## src/rtl/div_meas_pkg.sv

```systemverilog
// div_meas_pkg: state encodings, default parameters and a saturating
// increment shared by the clk_div_meas files.
package div_meas_pkg;

  localparam logic [1:0] IDLE = 2'd0;
  localparam logic [1:0] HIGH = 2'd1;
  localparam logic [1:0] LOW  = 2'd2;

  typedef enum logic [1:0] {
    S_IDLE = IDLE,
    S_HIGH = HIGH,
    S_LOW  = LOW
  } state_t;

  localparam int DEF_W       = 16;
  localparam int DEF_TIMEOUT = 1000;
  localparam int DEF_LOCK_N  = 4;

  function automatic logic [31:0] sat_inc(
    input logic [31:0] v,
    input logic [31:0] lim
  );
    return (v >= lim) ? lim : v + 32'd1;
  endfunction

endpackage

```

## src/rtl/div_meas_edge.sv

```systemverilog
// div_meas_edge: samples clk_in and derives rise/fall strobes.
// `DIV_MEAS_SYNC_EN adds a 2-flop synchronizer ahead of the sampler.
module div_meas_edge
  import div_meas_pkg::*;
(
  input  logic clk,
  input  logic rst,
  input  logic clk_in,
  output logic s,
  output logic rise,
  output logic fall
);

  logic src;
  logic s_d;

`ifdef DIV_MEAS_SYNC_EN
  logic [1:0] sync;

  always_ff @(posedge clk or posedge rst) begin
    if (rst) sync <= '0;
    else     sync <= {sync[0], clk_in};
  end

  assign src = sync[1];
`else
  assign src = clk_in;
`endif

  always_ff @(posedge clk or posedge rst) begin
    if (rst) begin
      s   <= 1'b0;
      s_d <= 1'b0;
    end else begin
      s   <= src;
      s_d <= s;
    end
  end

  assign rise = s & ~s_d;
  assign fall = ~s & s_d;

endmodule

```

## src/rtl/clk_div_meas.sv

```systemverilog
// clk_div_meas: measures period/high/low of a divided clock in clk cycles,
// flags lock and stall. Optional input synchronizer: `DIV_MEAS_SYNC_EN.
module clk_div_meas
  import div_meas_pkg::*;
#(
  parameter int W       = DEF_W,
  parameter int TIMEOUT = DEF_TIMEOUT,
  parameter int LOCK_N  = DEF_LOCK_N
) (
  input  logic         clk,
  input  logic         rst,
  input  logic         clk_in,
  output logic [W-1:0] period,
  output logic [W-1:0] high_cnt,
  output logic [W-1:0] low_cnt,
  output logic         meas_vld,
  output logic         locked,
  output logic         stall
);

  localparam int LW = $clog2(LOCK_N + 1);
  localparam logic [W-1:0]  TO  = W'(TIMEOUT);
  localparam logic [W-1:0]  ONE = W'(1);
  localparam logic [LW-1:0] LN  = LW'(LOCK_N);

  function automatic logic [W-1:0] inc(input logic [W-1:0] v);
    return W'(sat_inc(32'(v), 32'(TIMEOUT)));
  endfunction

  logic s, rise, fall;

  div_meas_edge u_edge (
    .clk    (clk),
    .rst    (rst),
    .clk_in (clk_in),
    .s      (s),
    .rise   (rise),
    .fall   (fall)
  );

  state_t state, state_n;
  logic [W-1:0]  hi_c, lo_c, id_c;
  logic [W-1:0]  hi_n, lo_n, id_n;
  logic [W-1:0]  per_n, hc_n, lc_n, per_new;
  logic [LW-1:0] lock_cnt, lcnt_n;
  logic          vld_n, lk_n, stall_n, tout;

  always_comb begin
    state_n = state;
    hi_n    = hi_c;
    lo_n    = lo_c;
    id_n    = id_c;
    per_n   = period;
    hc_n    = high_cnt;
    lc_n    = low_cnt;
    vld_n   = 1'b0;
    lk_n    = locked;
    lcnt_n  = lock_cnt;
    stall_n = stall;
    tout    = 1'b0;
    per_new = hi_c + lo_c;
    if (rise) stall_n = 1'b0;
    unique case (state)
      S_IDLE: begin
        if (rise) begin
          state_n = S_HIGH;
          hi_n    = ONE;
          id_n    = '0;
        end else if (fall) begin
          id_n = ONE;
        end else begin
          id_n = inc(id_c);
          tout = (id_n == TO);
        end
      end
      S_HIGH: begin
        if (fall) begin
          state_n = S_LOW;
          lo_n    = ONE;
        end else if (s) begin
          hi_n = inc(hi_c);
          tout = (hi_n == TO);
        end
      end
      S_LOW: begin
        if (rise) begin
          state_n = S_HIGH;
          hi_n    = ONE;
          hc_n    = hi_c;
          lc_n    = lo_c;
          per_n   = per_new;
          vld_n   = 1'b1;
          // lock_cnt==0 marks the first report since reset or stall
          if (lock_cnt == '0)
            lcnt_n = LW'(1);
          else if (per_new == period)
            lcnt_n = LW'(sat_inc(32'(lock_cnt), 32'(LOCK_N)));
          else
            lcnt_n = LW'(1);
          lk_n = (lcnt_n == LN);
        end else if (!s) begin
          lo_n = inc(lo_c);
          tout = (lo_n == TO);
        end
      end
      default: state_n = S_IDLE;
    endcase
    if (tout) begin
      state_n = S_IDLE;
      stall_n = 1'b1;
      lk_n    = 1'b0;
      lcnt_n  = '0;
    end
  end

  always_ff @(posedge clk or posedge rst) begin
    if (rst) state <= S_IDLE;
    else     state <= state_n;
  end

  always_ff @(posedge clk or posedge rst) begin
    if (rst) begin
      hi_c     <= '0;
      lo_c     <= '0;
      id_c     <= '0;
      period   <= '0;
      high_cnt <= '0;
      low_cnt  <= '0;
      meas_vld <= 1'b0;
      locked   <= 1'b0;
      lock_cnt <= '0;
      stall    <= 1'b0;
    end else begin
      hi_c     <= hi_n;
      lo_c     <= lo_n;
      id_c     <= id_n;
      period   <= per_n;
      high_cnt <= hc_n;
      low_cnt  <= lc_n;
      meas_vld <= vld_n;
      locked   <= lk_n;
      lock_cnt <= lcnt_n;
      stall    <= stall_n;
    end
  end

endmodule

```

## config.mk

```make
export PLATFORM = ihp-sg13g2
export DESIGN_NAME = clk_div_meas
export DESIGN_NICKNAME = d
export VERILOG_FILES = /design/src/rtl/div_meas_pkg.sv /design/src/rtl/div_meas_edge.sv /design/src/rtl/clk_div_meas.sv
export SDC_FILE = /design/constraint.sdc
export NUM_CORES = 1
export LEC_CHECK = 0
export BUFFER_PORTS_ARGS = -buffer_cell sg13g2_buf_4
export CAP_MARGIN = 40
export CELL_PAD_IN_SITES_DETAIL_PLACEMENT = 0
export CELL_PAD_IN_SITES_GLOBAL_PLACEMENT = 1
export CORE_MARGIN = 20
export CORE_UTILIZATION = 45
export CTS_CLUSTER_DIAMETER = 100
export DETAILED_ROUTE_END_ITERATION = 10
export GPL_TIMING_DRIVEN = 0
export PLACE_DENSITY_LB_ADDON = 0.1
export SETUP_SLACK_MARGIN = 0.05
export SLEW_MARGIN = 0
export SYNTH_ARGS = -nofsm -noshare
export SYNTH_HDL_FRONTEND = slang
export SYNTH_SLANG_ARGS = --single-unit
```

## constraint.sdc

```tcl
create_clock -name clk -period 2 [get_ports clk]
set_input_delay 0.4 -clock clk [delete_from_list [all_inputs] [get_ports clk]]
set_output_delay 0.4 -clock clk [all_outputs]
set_load 0.005 [all_outputs]
```

==> flow_summary.ini, run 1 <==
[setup_path]
worst_path_max_delay_cell = dfrbpq_1
crit_family = buffers and inverters
slowest_delay_ns = 0.19
crit_chain = buf_8 -> buf_16 -> a22oi_1 -> buf_2 -> o21ai_1 -> o21ai_1 -> buf_1 -> buf_2 -> buf_1 -> buf_1 -> buf_1 -> buf_1 -> buf_1 -> buf_1 -> buf_1 -> buf_1 -> buf_1 -> buf_1 -> xnor2_1 -> a21oi_1
crit_buf_inv = 15
cpMostUsedCell = buf_1
cp_max_fo = 6
crit_type = reg -> reg
critPathLaunchType = flip-flop
end_kind = flip-flop
crit_required_ns = 2.21
worstPathArrival_ns = 2.08
r2r_setup_slack_ns = 0.13

[sta]
hold_violations = 0
relSlewSlack_pct = 80.1
drv_fanout = 1
fin_crit_ns = 1.87
post-route-period-util_pct = 93.6
fin_ws_ns = 0.128
setup_violations = 0
slew_viol_final = 0
finalSetupTns_ns = 0
finClkSkew_ns = 0.00412
rsz0062_at_grt = yes
fmax_ghz = 0.534
tightest_slew_ns = 0.500

[route]
ant_nets = 0
vias_per_cell = 5.95
first_iter_violations = 194
via_count = 3997
drt_drc_violations_left = 0
drtPass1Iterations = 4
routedWlPerCell_um = 24.9
wirelength_mm = 16.7

[finish]
nNetsFinal = 669
drive_gt1_share_pct = 15.6
antenna_cells = 0
final_cell_mix = buf_1 (90), dfrbpq_1 (72), o21ai_1 (55)
final_common_cell = buf_1
area_growth_pct = 21.5
fillers = 944

[global_route]
metal2_usage_pct = 19.7
metal3_usage_pct = 12.0
grt_max_degree = 17
grt_pass1_vias = 4106
busiest_layer = Metal2
grt_pass1_wl_mm = 26.8
grt_overflow = 0
grt_usage_pct = 7.73
use_metal4_pct = 0.104
antenna_found_initial = 0

[floorplanning]
die_area_um2 = 30300
n_tap_cell = 0
fp.dieH_um = 174
core_um2 = 17100
num_rows = 34
die_w_um = 174
start_util_pct = 47.1
io_pins = 54

[place]
globalplace.congestion = 0.519
hpwl_mm = 12.7
port_buffers = 38
dp_slack_ns = -0.235

[synthesis]
synth_warnings = 1
ys_seq_area_share_pct = 43.7
syn_inst = 529
syn_area_um2 = 8070
syn_avg_cell_area_um2 = 15.3
yosysUniqueCellTypes = 35
synth-seq-cells = 72

[clocking]
path_clk_slew_ns = 0.03
tritoncts = built
numCtsBuffers = 17
hold_buffers = 0
worstSkewPairLatency_ns = 0.34
htreeDepth = 4
cts_root_buf = buf_4
cts_sinks = 72
clockBufferDepth = 2

[power_and_ir_drop]
ir_drop_uv = 5370
sequentialPowerShare_pct = 50.5
intPower_uw = 3500
clkPwrFrac_pct = 22.4
switchingPower_uw = 1130
leakage_uw = 0.519
power.density_nw_per_um2 = 472
p_total_uw = 4630
combPwrFrac_pct = 27.0
swShare_pct = 24.5

[run]
max-cap-violations = 0

[outcome]
violations = fanout limit
outcome = finished with violations

[hold_path]
min_path_type = in -> reg
-- worst paths after layout --
| kind | start | endpoint | cells after the start |
|---|---|---|---|
| setup / recovery | lo_c[0] | period[3] | 20 |
| hold / removal | clk_in | u_edge.s | 1 |
| setup reg to reg | lo_c[0] | period[3] | 20 |
| hold reg to reg | u_edge.s | u_edge.s_d | 0 |
| max in group asynchronous | rst | lo_c[6] | 5 |
| min in group asynchronous | rst | low_cnt[5] | 3 |
-- power by group through the flow --
stage | clock, µW | combinational, µW | sequential (µW)
global placement | 0 | 1060 | 2360
detailed placement | 0 | 1120 | 2360
floorplan | 0 | 751 | 2350
finish | 1040 | 1250 | 2340
global route | 1120 | 1390 | 2360
CTS | 1070 | 1170 | 2340
-- stage by stage --
stage                     cell area (µm²)  hold slack, ns  instances  utilization [%]
after floorplan                      8170           0.200        543                -
after global placement               8730           0.209        581             50.9
after detailed placement             8980           0.214        616             52.4
after CTS                            9640           0.135        666             56.2
after global routing                 9810           0.115        672             57.2
final                                9810           0.151        672             57.2
-- cells by family after synthesis --
| group | after synthesis | synth area share, % |
|---|---|---|
| buffers and inverters | 91 | 9.49 |
| multiplexers | 28 | 6.34 |
| XOR/XNOR | 29 | 5.22 |
| other | 1 | 0.0899 |
| AO/OA/AOI/OAI | 123 | 15.0 |
| flip-flops | 72 | 43.7 |
| AND/OR/NAND/NOR | 185 | 20.1 |
-- sequential cells by signal, summed over array words and instances, names as in the netlist --
name and count:
lo_c 10, period 13, u_edge.s_d 1, meas_vld 1, hi_c 10, low_cnt 10, high_cnt 10, stall 1
u_edge.s 1, lock_cnt 2, id_c 10, locked 1, state 2
-- layer usage --
layer / wire length, µm / share of wire, %
Metal2: 8670 / 52
Metal3: 7270 / 43
Metal4: 799 / 4.8
Metal5: 0 / 0
-- layout make-up --
cell class / count / area, µm² / share of cell area [%]
Buffer: 58 / 597 / 6.08
Clock buffer: 17 / 392 / 3.99
Clock inverter: 8 / 43.5 / 0.444
Inverter: 33 / 180 / 1.83
Multi-Input combinational cell: 365 / 3810 / 38.9
Sequential cell: 72 / 3530 / 36.0
Tie cell: 15 / 109 / 1.11
Timing Repair Buffer: 104 / 1150 / 11.7
-- synthesized netlist by cell type --
cell	n	area [µm²]
o21ai_1	55	499
a21o_1	8	102
and4_2	1	16.3
or2_1	10	90.7
nand2_1	43	312
nor4_2	1	21.8
xnor2_1	21	305
buf_1	42	305
nand3_1	10	90.7
or2_2	2	21.8
dfrbpq_1	72	3530
buf_4	9	131
buf_8	1	23.6
nand3b_1	1	12.7
a21oi_2	1	14.5
a22oi_1	17	184
nor2b_1	7	63.5
tielo	1	7.26
nand2b_1	19	172
nand4_1	10	109
xor2_1	8	116
a21oi_1	36	327
and4_1	3	43.5
mux2_1	26	472
nor3_2	1	16.3
nor4_1	3	32.7
a221oi_1	6	87.1
and2_1	14	127
buf_16	2	90.7
nor3_1	15	136
and3_1	6	76.2
mux2_2	2	39.9
inv_1	33	180
buf_2	4	36.3
nor2_1	39	283
-- timing repair --
action | in CTS | in global routing
pin swaps | 9 | 13
gates resized for setup | 14 | 22
setup buffers | 25 | 7
endpoints found under the setup margin | 24 | 19
(Power assumes the default switching activity.)
==> run 2: changes to the inputs <==
--- a/config.mk
+++ b/config.mk
@@ -15,6 +15,7 @@
 export DETAILED_ROUTE_END_ITERATION = 10
 export GPL_TIMING_DRIVEN = 0
 export PLACE_DENSITY_LB_ADDON = 0.1
+export RECOVER_POWER = 100
 export SETUP_SLACK_MARGIN = 0.05
 export SLEW_MARGIN = 0
 export SYNTH_ARGS = -nofsm -noshare
==> flow_summary.ini, run 2 (synthesized netlist as in run 1, its figures left out) <==
[route]
dr_wl_metal3_mm = 7.27
wl_metal2_mm = 9.15
vias_per_cell = 5.99
wirelength_mm = 16.8
routedWlPerCell_um = 25.0
ant_nets = 0
wl_metal4_um = 415
drtPass1Iterations = 4
drt_drc_violations_left = 0
dr.max_layer_used = Metal4
via_count = 4026
first_iter_violations = 201

[global_route]
antenna_found_initial = 0
grt_pass1_wl_mm = 26.8
grt_max_degree = 17
grt_overflow = 0
grt_usage_pct = 7.73
grt_pass1_vias = 4106

[clocking]
clockBufferDepth = 2
cts_root_buf = buf_4
worstSkewPairLatency_ns = 0.34
numCtsBuffers = 17
path_clk_slew_ns = 0.04
htreeDepth = 4
tritoncts = built
cts_sinks = 72
hold_buffers = 0

[place]
port_buffers = 38
hpwl_mm = 12.7
globalplace.congestion = 0.519
dp_slack_ns = -0.235

[power_and_ir_drop]
power.density_nw_per_um2 = 471
ir_drop_uv = 5470
p_total_uw = 4610
leakage_uw = 0.513

[sta]
hold_violations = 0
fmax_ghz = 0.524
finClkSkew_ns = 0.00479
whs_ns = 0.219
setup_violations = 0
relSlewSlack_pct = 80.1
fin_ws_ns = 0.0913
tightest_slew_ns = 0.500
slew_viol_final = 0
drv_fanout = 1
post-route-period-util_pct = 95.4
fin_crit_ns = 1.91
rsz0062_at_grt = yes

[run]
max-cap-violations = 0

[finish]
largest_reg_flops = 13
area_growth_pct = 21.1
top_register = period
final_cell_mix = buf_1 (94), dfrbpq_1 (72), o21ai_1 (55)
postLayoutCoreUtil_pct = 57.0
antenna_cells = 0
nNetsFinal = 669
final_common_cell = buf_1
fillers = 949
drive_gt1_share_pct = 9.52

[floorplanning]
n_tap_cell = 0
num_rows = 34
core_um2 = 17100
die_w_um = 174
io_pins = 54
start_util_pct = 47.1
fp.dieH_um = 174
die_area_um2 = 30300

[setup_path]
critPathLaunchType = flip-flop
crit_type = reg -> reg
crit_required_ns = 2.21
cp_max_fo = 8
worstPathArrival_ns = 2.12
end_kind = flip-flop

[outcome]
violations = fanout limit
outcome = finished with violations

[hold_path]
min_path_type = reg -> reg
-- run 2: changes by cell type in the layout (fill, tap and decap cells not counted) --
cell and delta:
buf_4 -39, dlygate4sd2_1 +37, buf_1 +4, buf_2 -1, buf_8 -1
-- run 2: final cells by class --
cell class                 instances  area (µm²)  share of cell area (%)
multi-input combinational        365        3810                    39.0
sequential                        72        3530                    36.1
timing repair buffer             104        1140                    11.7
buffer                            58         572                    5.85
clock buffer                      17         392                    4.01
inverter                          33         180                    1.84
tie                               15         109                    1.11
clock inverter                     8        43.5                   0.445
-- run 2: worst paths after layout --
kind | start | to | slack, ns | cells after the start
setup / recovery | hi_c[5] | lock_cnt[1] | 0.09 | 13
hold / removal | u_edge.s | u_edge.s_d | 0.22 | 0
setup reg to reg | hi_c[5] | lock_cnt[1] | 0.09 | 13
hold reg to reg | u_edge.s | u_edge.s_d | 0.22 | 0
max in group asynchronous | rst | low_cnt[0] | 0.82 | 5
min in group asynchronous | rst | low_cnt[5] | 0.59 | 3
-- run 2: what timing repair did --
item	4_1_cts	5_1_grt
pin swaps	9	13
gates resized for setup	14	22
setup buffers	25	7
setup endpoints to repair	24	19
-- run 2: critical path, stage by stage (launching register included) --
cell	delay (ns)
dfrbpq_1	0.19
buf_1	0.12
buf_2	0.16
a22oi_1	0.09
o21ai_1	0.09
buf_1	0.09
buf_2	0.12
a221oi_1	0.09
a22oi_1	0.11
nand3b_1	0.15
a21oi_2	0.13
xnor2_1	0.15
nand4_1	0.17
o21ai_1	0.11
-- run 2: metrics by stage --
stage                     instance area (µm²)  setup TNS (ns)  instances
after detailed placement                 8980           -2.92        616
final                                    9780               0        672
after global routing                     9780          -0.849        672
after CTS                                9640               0        666
after floorplan                          8170               0        543
after global placement                   8730          -30.98        581
-- run 2: layer usage --
metal	up-vias	global-route usage, %
Metal5	-	0
Metal4	0	0.104
Metal3	66	12.0
Metal2	1860	19.7
Metal1	2100	-
-- run 2: report_power, final --
part	switching, µW	internal, µW
combinational	625	609
clock	425	615
sequential	80.1	2250
total	1130	3480
==> run 3: changes to the inputs <==
--- a/config.mk
+++ b/config.mk
@@ -10,7 +10,7 @@
 export CELL_PAD_IN_SITES_DETAIL_PLACEMENT = 0
 export CELL_PAD_IN_SITES_GLOBAL_PLACEMENT = 1
 export CORE_MARGIN = 20
-export CORE_UTILIZATION = 45
+export CORE_UTILIZATION = 49
 export CTS_CLUSTER_DIAMETER = 100
 export DETAILED_ROUTE_END_ITERATION = 10
 export GPL_TIMING_DRIVEN = 0
==> constraint.sdc (replaced) <==
create_clock -name clk -period 2.2 [get_ports clk]
set_input_delay 0.44 -clock clk [delete_from_list [all_inputs] [get_ports clk]]
set_output_delay 0.44 -clock clk [all_outputs]
set_load 0.005 [all_outputs]
==> flow_summary.ini, run 3 (synthesized netlist as in run 1, its figures left out) <==
[outcome]
violations = fanout limit
outcome = finished with violations

[clocking]
clockBufferDepth = 2
path_clk_slew_ns = 0.03
tritoncts = built
htreeDepth = 4
cts_sinks = 72
worstSkewPairLatency_ns = 0.33
numCtsBuffers = 17
hold_buffers = 0
cts_root_buf = buf_4

[sta]
finalSetupTns_ns = 0
finClkSkew_ns = 0.00592
relSlewSlack_pct = 78.0
post-route-period-util_pct = 92.9
rsz0062_at_grt = yes
slew_viol_final = 0
whs_ns = 0.216
hold_violations = 0
fin_crit_ns = 2.04
setup_violations = 0
drv_fanout = 1
tightest_slew_ns = 0.552
fmax_ghz = 0.489

[finish]
fin_cells = 645
drive_gt1_share_pct = 8.37
nNetsFinal = 642
area_growth_pct = 17.6
top_register = period
final_common_cell = buf_1
largest_reg_flops = 13
fin_area_um2 = 9490
final_cell_mix = buf_1 (74), dfrbpq_1 (72), o21ai_1 (55)
antenna_cells = 0

[route]
drt_drc_violations_left = 0
drtPass1Iterations = 4
wirelength_mm = 15.8
via_count = 3874
ant_nets = 0
first_iter_violations = 207
routedWlPerCell_um = 24.5
vias_per_cell = 6.01

[floorplanning]
start_util_pct = 50.5
die_area_um2 = 28300
n_tap_cell = 0
fp.dieH_um = 168
num_rows = 33
die_w_um = 168
core_um2 = 16000
io_pins = 54

[power_and_ir_drop]
power.density_nw_per_um2 = 428
intPower_uw = 3080
ir_drop_uv = 5590
clkPwrFrac_pct = 23.1
combPwrFrac_pct = 24.8
swShare_pct = 24.3
leakage_uw = 0.455
sequentialPowerShare_pct = 52.1
switchingPower_uw = 987
p_total_uw = 4070

[setup_path]
worstPathArrival_ns = 2.25
crit_type = reg -> reg
cp_max_fo = 8
end_kind = flip-flop
critPathLaunchType = flip-flop
crit_required_ns = 2.40

[global_route]
grt_overflow = 0
busiest_layer = Metal2
metal2_usage_pct = 20.1
grt_max_degree = 17
grt_usage_pct = 7.84
antenna_found_initial = 0
grt_pass1_vias = 3887
grt_pass1_wl_mm = 25.5
metal3_usage_pct = 12.2
use_metal4_pct = 0

[place]
dpl-instance-area_um2 = 8980
dpl.cell_count = 616
port_buffers = 38
hpwl_mm = 12.3
globalplace.congestion = 0.505

[run]
max-cap-violations = 0

[hold_path]
min_path_type = reg -> reg
==> run 3: final timing paths <==
path	from	end	slack, ns	depth (start not counted)
worst min-delay path	u_edge.s	u_edge.s_d	0.22	0
worst min register to register	u_edge.s	u_edge.s_d	0.22	0
worst max register to register	hi_c[5]	lock_cnt[0]	0.16	14
worst max-delay path	hi_c[5]	lock_cnt[0]	0.16	14
min in group asynchronous	rst	period[9]	0.62	3
max in group asynchronous	rst	period[0]	0.84	6
==> run 3: stage by stage <==
stage / setup slack [ns] / utilization [%]
after floorplan: 0.298 / -
after global placement: -0.259 / 54.6
after detailed placement: 0.00910 / 56.2
after CTS: 0.0522 / 59.1
after global routing: 0.0393 / 59.4
final: 0.156 / 59.4
==> run 3: critical path, stage by stage (launching register included) <==
cell,delay [ns]
dfrbpq_1,0.19
buf_4,0.10
buf_2,0.14
a22oi_1,0.14
o21ai_1,0.11
buf_1,0.09
buf_1,0.15
a221oi_1,0.11
a22oi_1,0.11
nand3b_1,0.20
a21oi_2,0.14
xnor2_1,0.14
buf_1,0.11
and4_1,0.14
o21ai_1,0.06
==> run 3: layout make-up <==
cell class	count	area (µm²)
timing repair buffer	77	855
tie	15	109
inverter	33	180
clock inverter	8	43.5
fill	866	6490
sequential	72	3530
multi-input combinational	365	3800
clock buffer	17	392
buffer	58	584
==> run 3: power groups by stage <==
stage	Combinational, µW	Sequential (µW)	Clock [µW]
2_1_floorplan	683	2130	0
3_3_place_gp	961	2150	0
3_5_place_dp	1000	2150	0
4_1_cts	1020	2130	952
5_1_grt	1120	2130	1000
6_report	1010	2120	938
==> run 3: layer usage <==
layer	share of wire [%]	wire length, µm
Metal4	2.4	378
Metal5	0	0
Metal3	43	6800
Metal2	55	8610
==> run 3: what timing repair did <==
item                       4_1_cts  5_1_grt
pin swaps                        2        3
setup buffers                    2        2
setup endpoints to repair        3       20
gates resized for setup          2       13
